File: src/rtl/fpu_fcvt_w_seq.sv
// fpu_fcvt_w_seq: iterative FCVT.W.S / FCVT.WU.S (round toward zero).
// Shifts the significand one bit per cycle into integer position, then negates if needed.
// Optional macro FCVT_FLAGS_EN: when defined, drives fflags {nv, nx} and tracks sticky bits;
// when undefined, fflags is tied to zero and the sticky logic is absent.
`timescale 1ns/1ps
module fpu_fcvt_w_seq (
    input  logic        clk,
    input  logic        rst,
    input  logic        start,
    input  logic [31:0] rs1,
    input  logic        is_unsigned,
    output logic        busy,
    output logic        done,
    output logic [31:0] result,
    output logic [1:0]  fflags
);

    typedef enum logic [1:0] {StIdle, StShift, StFinish} state_e;

    state_e      state_q;
    logic        sign_q;
    logic        special_q;
    logic        left_q;
    logic [31:0] acc_q;
    logic [31:0] spec_res_q;
    logic [4:0]  cnt_q;

    logic [7:0]  in_exp;
    logic [22:0] in_frac;
    logic        cls_special;
    logic        cls_left;
    logic [4:0]  cls_cnt;
    logic [31:0] cls_res;

    assign in_exp  = rs1[30:23];
    assign in_frac = rs1[22:0];

    // Classify the incoming operand; is_unsigned only matters here, so it is not stored.
    always_comb begin
        cls_special = 1'b1;
        cls_res     = 32'h0000_0000;
        cls_left    = in_exp > 8'd150;
        cls_cnt     = cls_left ? 5'(in_exp - 8'd150) : 5'(8'd150 - in_exp);
        if (rs1[30:0] == 31'h0) begin
            cls_res = 32'h0000_0000;
        end else if (in_exp == 8'hFF && in_frac != 23'h0) begin
            cls_res = is_unsigned ? 32'hFFFF_FFFF : 32'h7FFF_FFFF;
        end else if (in_exp < 8'd127) begin
            cls_res = 32'h0000_0000;
        end else if (is_unsigned) begin
            if (rs1[31]) begin
                cls_res = 32'h0000_0000;
            end else if (in_exp > 8'd158) begin
                cls_res = 32'hFFFF_FFFF;
            end else begin
                cls_special = 1'b0;
            end
        end else begin
            // -2^31 is the only representable value with e == 158.
            if (in_exp > 8'd158 || (in_exp == 8'd158 && !(rs1[31] && in_frac == 23'h0))) begin
                cls_res = rs1[31] ? 32'h8000_0000 : 32'h7FFF_FFFF;
            end else begin
                cls_special = 1'b0;
            end
        end
    end

    // Main FSM: latch operand, shift one bit per cycle, then write back the result.
    always_ff @(posedge clk) begin
        if (rst) begin
            state_q    <= StIdle;
            busy       <= 1'b0;
            done       <= 1'b0;
            result     <= 32'h0000_0000;
            cnt_q      <= 5'd0;
            acc_q      <= 32'h0000_0000;
            sign_q     <= 1'b0;
            special_q  <= 1'b0;
            left_q     <= 1'b0;
            spec_res_q <= 32'h0000_0000;
        end else begin
            done <= 1'b0;
            unique case (state_q)
                StIdle: begin
                    if (start) begin
                        sign_q     <= rs1[31];
                        acc_q      <= {8'h00, 1'b1, in_frac};
                        special_q  <= cls_special;
                        spec_res_q <= cls_res;
                        left_q     <= cls_left;
                        cnt_q      <= cls_special ? 5'd0 : cls_cnt;
                        busy       <= 1'b1;
                        state_q    <= (cls_special || cls_cnt == 5'd0) ? StFinish : StShift;
                    end
                end
                StShift: begin
                    acc_q <= left_q ? (acc_q << 1) : (acc_q >> 1);
                    cnt_q <= cnt_q - 5'd1;
                    if (cnt_q == 5'd1) begin
                        state_q <= StFinish;
                    end
                end
                StFinish: begin
                    result  <= special_q ? spec_res_q : (sign_q ? -acc_q : acc_q);
                    done    <= 1'b1;
                    busy    <= 1'b0;
                    state_q <= StIdle;
                end
                default: state_q <= StIdle;
            endcase
        end
    end

`ifdef FCVT_FLAGS_EN
    logic       sticky_q;
    logic [1:0] spec_flags_q;
    logic [1:0] cls_flags;

    // Specials: nx for nonzero values below 1.0, nv for every other nonzero special.
    always_comb begin
        cls_flags = 2'b00;
        if (rs1[30:0] != 31'h0) begin
            if (in_exp < 8'd127) begin
                cls_flags = 2'b01;
            end else begin
                cls_flags = {cls_special, 1'b0};
            end
        end
    end

    // Sticky collects bits dropped by right shifts; flags update together with result.
    always_ff @(posedge clk) begin
        if (rst) begin
            sticky_q     <= 1'b0;
            spec_flags_q <= 2'b00;
            fflags       <= 2'b00;
        end else begin
            if (state_q == StIdle && start) begin
                sticky_q     <= 1'b0;
                spec_flags_q <= cls_flags;
            end else if (state_q == StShift && !left_q) begin
                sticky_q <= sticky_q | acc_q[0];
            end else if (state_q == StFinish) begin
                fflags <= special_q ? spec_flags_q : {1'b0, sticky_q};
            end
        end
    end
`else
    assign fflags = 2'b00;
`endif

endmodule

File: config.mk
export PLATFORM = asap7
export DESIGN_NAME = fpu_fcvt_w_seq
export DESIGN_NICKNAME = d
export VERILOG_FILES = /design/src/rtl/fpu_fcvt_w_seq.sv
export SDC_FILE = /design/constraint.sdc
export NUM_CORES = 1
export LEC_CHECK = 0
export ABC_AREA = 1
export BUFFER_PORTS_ARGS = -buffer_cell BUFx4_ASAP7_75t_R
export CAP_MARGIN = 20
export CORE_MARGIN = 1.5
export CORE_UTILIZATION = 55
export CORNER = BC
export CTS_CLUSTER_DIAMETER = 25
export DETAILED_ROUTE_END_ITERATION = 8
export GPL_TIMING_DRIVEN = 0
export PLACE_DENSITY_LB_ADDON = 0.25
export SKIP_CTS_REPAIR_TIMING = 1
export SYNTH_ARGS = -nofsm -noshare
export SYNTH_HDL_FRONTEND = slang
export SYNTH_SLANG_ARGS = --single-unit
File: constraint.sdc
# times in ps, capacitances in fF
create_clock -name clk -period 250 [get_ports clk]
set_input_delay 12.5 -clock clk [delete_from_list [all_inputs] [get_ports clk]]
set_output_delay 12.5 -clock clk [all_outputs]
set_load 2 [all_outputs]
==> results of run 1 <==
[cells in the final DEF (no fill, tap or decap), drive strengths merged, types with 8 or more instances in the layout]
cell type,synthesis,routed
DFFHQN,78,78
NAND2,60,60
AOI221,23,23
AO32,8,8
NAND3,11,11
INV,99,100
AND2,26,26
AOI21,69,69
AND3,19,19
NOR2,43,43
BUF,54,179
NOR3,13,13
AO21,96,96
OAI21,34,34
OA21,37,37
[per-layer routing]
layer,up-vias,track usage [%]
M7,-,0
M6,0,0
M5,2,2.55
M4,58,2.27
M3,380,20.2
M2,3546,21.8
M1,2599,-
[worst min path at each step]
stage	endpoint	start	slack [ps]	cells after the start
floorplan	sign_q	rs1[31]	18	1
global placement	sign_q	rs1[31]	39	2
detailed placement	sign_q	rs1[31]	39	2
CTS	sign_q	rs1[31]	-14	2
global route	acc_q[18]	rs1[18]	0.2	3
finish	spec_res_q[30]	rs1[31]	1	4
[through the flow]
step | instance area (sq um) | power, mW | cells | setup WS (ps) | util, %
2_1_floorplan | 82.4 | 0.953 | 703 | 46.2 | -
3_3_place_gp | 91.9 | 1.05 | 859 | 30.5 | 63.4
3_5_place_dp | 91.9 | 1.06 | 859 | 26.5 | 63.4
4_1_cts | 94.0 | 1.42 | 875 | 27.2 | 64.8
5_1_grt | 97.0 | 1.47 | 917 | 15.9 | 66.9
6_report | 97.0 | 1.43 | 917 | 22.3 | 66.9
[power breakdown]
group | internal [mW] | switching [mW] | leakage (nW)
logic | 0.220 | 0.278 | 43.7
clock network | 0.205 | 0.167 | 1.73
registers | 0.523 | 0.0353 | 12.7
total | 0.948 | 0.481 | 58.1
[kinds of logic (layout without fill, tap and decap cells)]
| kind of cell | count (synthesis) | count (layout) |
|---|---|---|
| compound gates | 274 | 274 |
| simple gates | 187 | 187 |
| buf+inv | 153 | 279 |
| flops | 78 | 78 |
| xor+xnor | 9 | 9 |
| other cells | 1 | 2 |
[area by class of cell]
cell class                 count  area share [%]
tap                           88            2.64
inverter                      99            4.49
multi-input combinational    470            52.6
clock buffer                  15            2.06
clock inverter                 1          0.0751
timing repair buffer         110            10.3
buffer                        54            4.30
sequential                    78            23.4
tie                            2          0.0902
[worst register-to-register path, stage by stage (launching register included)]
cell,delay [ps]
DFFHQNx1,55
NAND2x2,23
NOR3x1,18
NAND3x2,30
NOR2x2,22
NAND2x1,20
OAI21x1,17
AOI21x1,14
OAI21x1,9
AOI21x1,10
[state kept, by name, indices dropped and copies added, names as in the netlist]
signal / cells
spec_res_q: 2
done: 1
busy: 1
special_q: 1
left_q: 1
state_q: 2
sign_q: 1
cnt_q: 5
result: 32
acc_q: 32
==> impl_metrics.json, run 1 <==
{
  "num_rows": 44,
  "async_flop_share_pct": 0,
  "synth_cell_types": 32,
  "synth.top_cell.area_share_pct": 27.6,
  "wl_m3_um": 921,
  "clockBufferDepth": 2,
  "die_y_um": 15.2,
  "finClkSkew_ps": 4.08,
  "die-area_sq_um": 232,
  "gp_congestion": 0.564,
  "fin_hold_ws_ps": 0.986,
  "cts_buffers": 9,
  "ys.flop_type": "DFFHQNx1",
  "cp.depth": 9,
  "cts_tree": "built",
  "multi_input_area_sq_um": 51.0,
  "maxCapViolations": 0,
  "synth-simple-area-share_pct": 23.0,
  "drv_slew": 0,
  "worst_ep_arrival_time_ps": 267,
  "cp.required_ps": 290,
  "setup.worst_path.start_class": "flop",
  "cts.sinks": 78,
  "crit_type": "reg -> reg",
  "final-setup-viol-count": 0,
  "initial_core_util_pct": 56.8,
  "dpl.hpwl_um": 1450,
  "fillers": 786,
  "crit_end": "result[26]",
  "yosys_warnings": 1,
  "n_antenna_cell": 0,
  "synth.largest_area_cell": "DFFHQNx1",
  "period_minus_slack_ps": 228,
  "layout.nets": 860,
  "synth-seq-area-share_pct": 27.6,
  "wl_m4_um": 152,
  "io_buffer_count": 68,
  "wl_per_cell_um": 2.01,
  "worstPathMaxFanout": 6,
  "seq_area_sq_um": 22.7,
  "grt_pass1_wl_um": 2900,
  "grt.total_usage_pct": 9.69,
  "drc": 0,
  "worstMarginPinSlew_ps": 60.4,
  "finalWirelength_um": 1840,
  "netlist_area_sq_um": 82.3,
  "reg2reg_from": "acc_q[6]",
  "cts-root-buf": "BUFx4",
  "crit_path_max_incr_delay_ps": 55,
  "slew_headroom_pct": 81.1,
  "crit_family": "simple AND/OR/NAND/NOR gates",
  "ios": 72,
  "reg2regPathDepth": 9,
  "worstPathCellList": "NAND2x2, NOR3x1, NAND3x2, NOR2x2, NAND2x1, OAI21x1, AOI21x1, OAI21x1, AOI21x1",
  "grt-ovfl-total": 0,
  "period_share_pct": 91.1,
  "cp_slowest_cell": "DFFHQNx1",
  "p_leak_nw": 58.1,
  "area_delta_synth_final_pct": 17.8,
  "rsz0062_at_grt": "no",
  "syn_area_per_cell_sq_um": 0.117,
  "yosysMostFrequentCell": "INVx1",
  "ys_ff_latch": 78,
  "rrSetupSlack_ps": 22,
  "fmax_ghz": 4.39,
  "cp-end-kind": "flop",
  "crit_start": "acc_q[6]",
  "cts-htree-levels": 3,
  "synth_comb_area_leader": "compound AO/OA/AOI/OAI gates",
  "m2_length_um": 702,
  "hp-class": "in -> reg",
  "clk_pin_slew_ps": 19,
  "synth_compound_gate_area_share_pct": 37.2,
  "dr.pass1.iters": 4,
  "core_area_sq_um": 145,
  "status": "complete, no violations",
  "powerDensity_nw_per_um2": 14700,
  "fp.dieW_um": 15.2,
  "finalHoldViolations": 0,
  "ys_top_cells_by_count": "INVx1, AO21x1, DFFHQNx1, AOI21x1, NAND2x1",
  "synthTopCellsByArea": "DFFHQNx1, AO21x1, AOI21x1",
  "grt_max_degree": 13,
  "clk_latency_ps": 50,
  "synth_xor_area_share_pct": 1.77,
  "drt-initial-drc-count": 115,
  "vias_per_cell": 7.18,
  "r2r_end": "result[26]",
  "dr.max_layer_used": "M6",
  "ant_nets": 0,
  "finalSetupTns_ps": 0,
  "vias": 6585,
  "grt_pass1_vias": 5994,
  "peakVddDrop_mv": 3.73,
  "synth_fa_ha_area_share_pct": 0,
  "netlist_instances": 702,
  "layout-drive-gt1-share_pct": 33.3,
  "worst-path-buf-inv": 0
}
No activity file was read; power rests on OpenSTA's default activity.
==> run 2: changes to the inputs <==
CTS_BUF_LIST = BUFx16f_ASAP7_75t_R   (was not set)
==> run 2 against run 1 <==
Count of clock-buffer cells in the layout decreased by 6. Routed wire length decreased by 1.7%. Non-clock buffer count shrank 41. Combinational power decreased by 3%.
==> impl_metrics.json, run 2 (same netlist as run 1, synthesis figures left out) <==
{
  "rsz0062_at_grt": "no",
  "cts-root-buf": "BUFx16f",
  "num_rows": 44,
  "initial_core_util_pct": 56.8,
  "fmax_ghz": 4.42,
  "pwr-share-seq_pct": 35.6,
  "cts.sinks": 78,
  "vias_per_cell": 7.29,
  "final-setup-viol-count": 0,
  "cp-end-kind": "flop",
  "fp.dieW_um": 15.2,
  "cts-htree-levels": 3,
  "layout-drive-gt1-share_pct": 29.6,
  "io_buffer_count": 68,
  "cp.required_ps": 276,
  "clk_latency_ps": 38,
  "finalWirelength_um": 1810,
  "die-area_sq_um": 232,
  "period_minus_slack_ps": 226,
  "cp_slowest_cell": "DFFHQNx1",
  "n_antenna_cell": 0,
  "ios": 72,
  "vias": 6385,
  "setup.worst_path.start_class": "flop",
  "worstMarginPinSlew_ps": 60.5,
  "hp-class": "in -> reg",
  "finalSetupTns_ps": 0,
  "grt.total_usage_pct": 9.72,
  "drt-initial-drc-count": 115,
  "grt_max_degree": 13,
  "period_share_pct": 90.6,
  "clk_pin_slew_ps": 9,
  "slew_headroom_pct": 81.1,
  "reg2regPathDepth": 9,
  "cts_tree": "built",
  "p_total_mw": 1.59,
  "die_y_um": 15.2,
  "grt_pass1_vias": 6045,
  "wl_per_cell_um": 2.07,
  "dp_cells": 859,
  "m2_length_um": 676,
  "gp_congestion": 0.564,
  "final_cells": 876,
  "combPwrFrac_pct": 30.5,
  "peakVddDrop_mv": 5.32,
  "worst-path-buf-inv": 0,
  "intPower_mw": 1.07,
  "wl_m4_um": 162,
  "worst_ep_arrival_time_ps": 253,
  "dr.pass1.iters": 4,
  "wl_m3_um": 916,
  "dr.max_layer_used": "M5",
  "crit_family": "simple AND/OR/NAND/NOR gates",
  "layout.nets": 819,
  "finClkSkew_ps": 2.48,
  "dpl.hpwl_um": 1450,
  "crit_type": "reg -> reg",
  "cts_buffers": 9,
  "p_leak_nw": 57.7,
  "cp.depth": 9,
  "finalHoldViolations": 0,
  "rrSetupSlack_ps": 24,
  "grt_pass1_wl_um": 2910,
  "crit_path_max_incr_delay_ps": 53,
  "worstPathMaxFanout": 6,
  "drc": 0,
  "powerDensity_nw_per_um2": 16700,
  "p_clk_share_pct": 34.0,
  "reg.largest.list": "acc_q: 32 flops, result: 32 flops, cnt_q: 5 flops",
  "final_common_cell": "INVx1",
  "core_area_sq_um": 145,
  "drv_slew": 0,
  "switching_share_pct": 32.4,
  "final_util_pct": 65.7,
  "status": "complete, no violations",
  "power.switching_mw": 0.515,
  "clockBufferDepth": 2,
  "ant_nets": 0,
  "worstPathCellList": "NAND2x2, NOR3x1, NAND3x2, NOR2x2, NAND2x1, OAI21x1, AOI21x1, OAI21x1, AOI21x1",
  "area_delta_synth_final_pct": 15.7,
  "maxCapViolations": 0,
  "final_cell_mix": "INVx1, AO21x1, DFFHQNx1",
  "holdPathStages": 3,
  "grt-ovfl-total": 0
}
run 2: changes by cell type in the layout (fill, tap and decap cells not counted), sizes merged:
cell  before  now
BUF      179  132
INV      100  106
run 2: power groups by stage:
stage                     logic, mW  registers, mW  clock network [mW]
after floorplan               0.384          0.569                   0
after CTS                     0.484          0.564               0.541
after detailed placement      0.482          0.575                   0
after global routing          0.505          0.566               0.558
final                         0.484          0.565               0.539
after global placement        0.476          0.574                   0
run 2: area by class of cell:
type | instances | area [sq um]
clock buffers | 9 | 2.89
fillers | 791 | 49.7
multi-input cells | 470 | 51.0
repair buffers | 69 | 7.01
flip-flops and latches | 78 | 22.7
clock inverters | 7 | 0.394
tie cells | 2 | 0.0875
plain buffers | 54 | 4.17
well taps | 88 | 2.57
inverters | 99 | 4.36
run 2: worst reg2reg max path, stage delays in order, from the launching register on:
cell,delay (ps)
DFFHQNx1,53
NAND2x2,23
NOR3x1,18
NAND3x2,30
NOR2x2,22
NAND2x1,20
OAI21x1,17
AOI21x1,14
OAI21x1,9
AOI21x1,10
run 2: layer usage:
metal / GRT usage (%) / up-vias
M3: 20.5 / 390
M2: 21.6 / 3428
M1: - / 2517
M6: 0 / 0
M5: 2.71 / 0
M7: 0 / -
M4: 2.10 / 50
run 2: worst paths after layout:
path,from,to
hold reg to reg,result[6],result[6]
setup reg to reg,acc_q[6],result[26]
setup / recovery,acc_q[6],result[26]
hold / removal,rs1[6],acc_q[6]
run 2: per-stage QoR:
stage	hold WS [ps]	worst slack [ps]	instance area [sq um]
after floorplan	18.1	46.2	82.4
after global placement	38.6	30.5	91.9
after detailed placement	38.7	26.5	91.9
after CTS	-2.01	27.4	95.2
after global routing	0.395	16.5	95.3
final	1.07	23.6	95.3
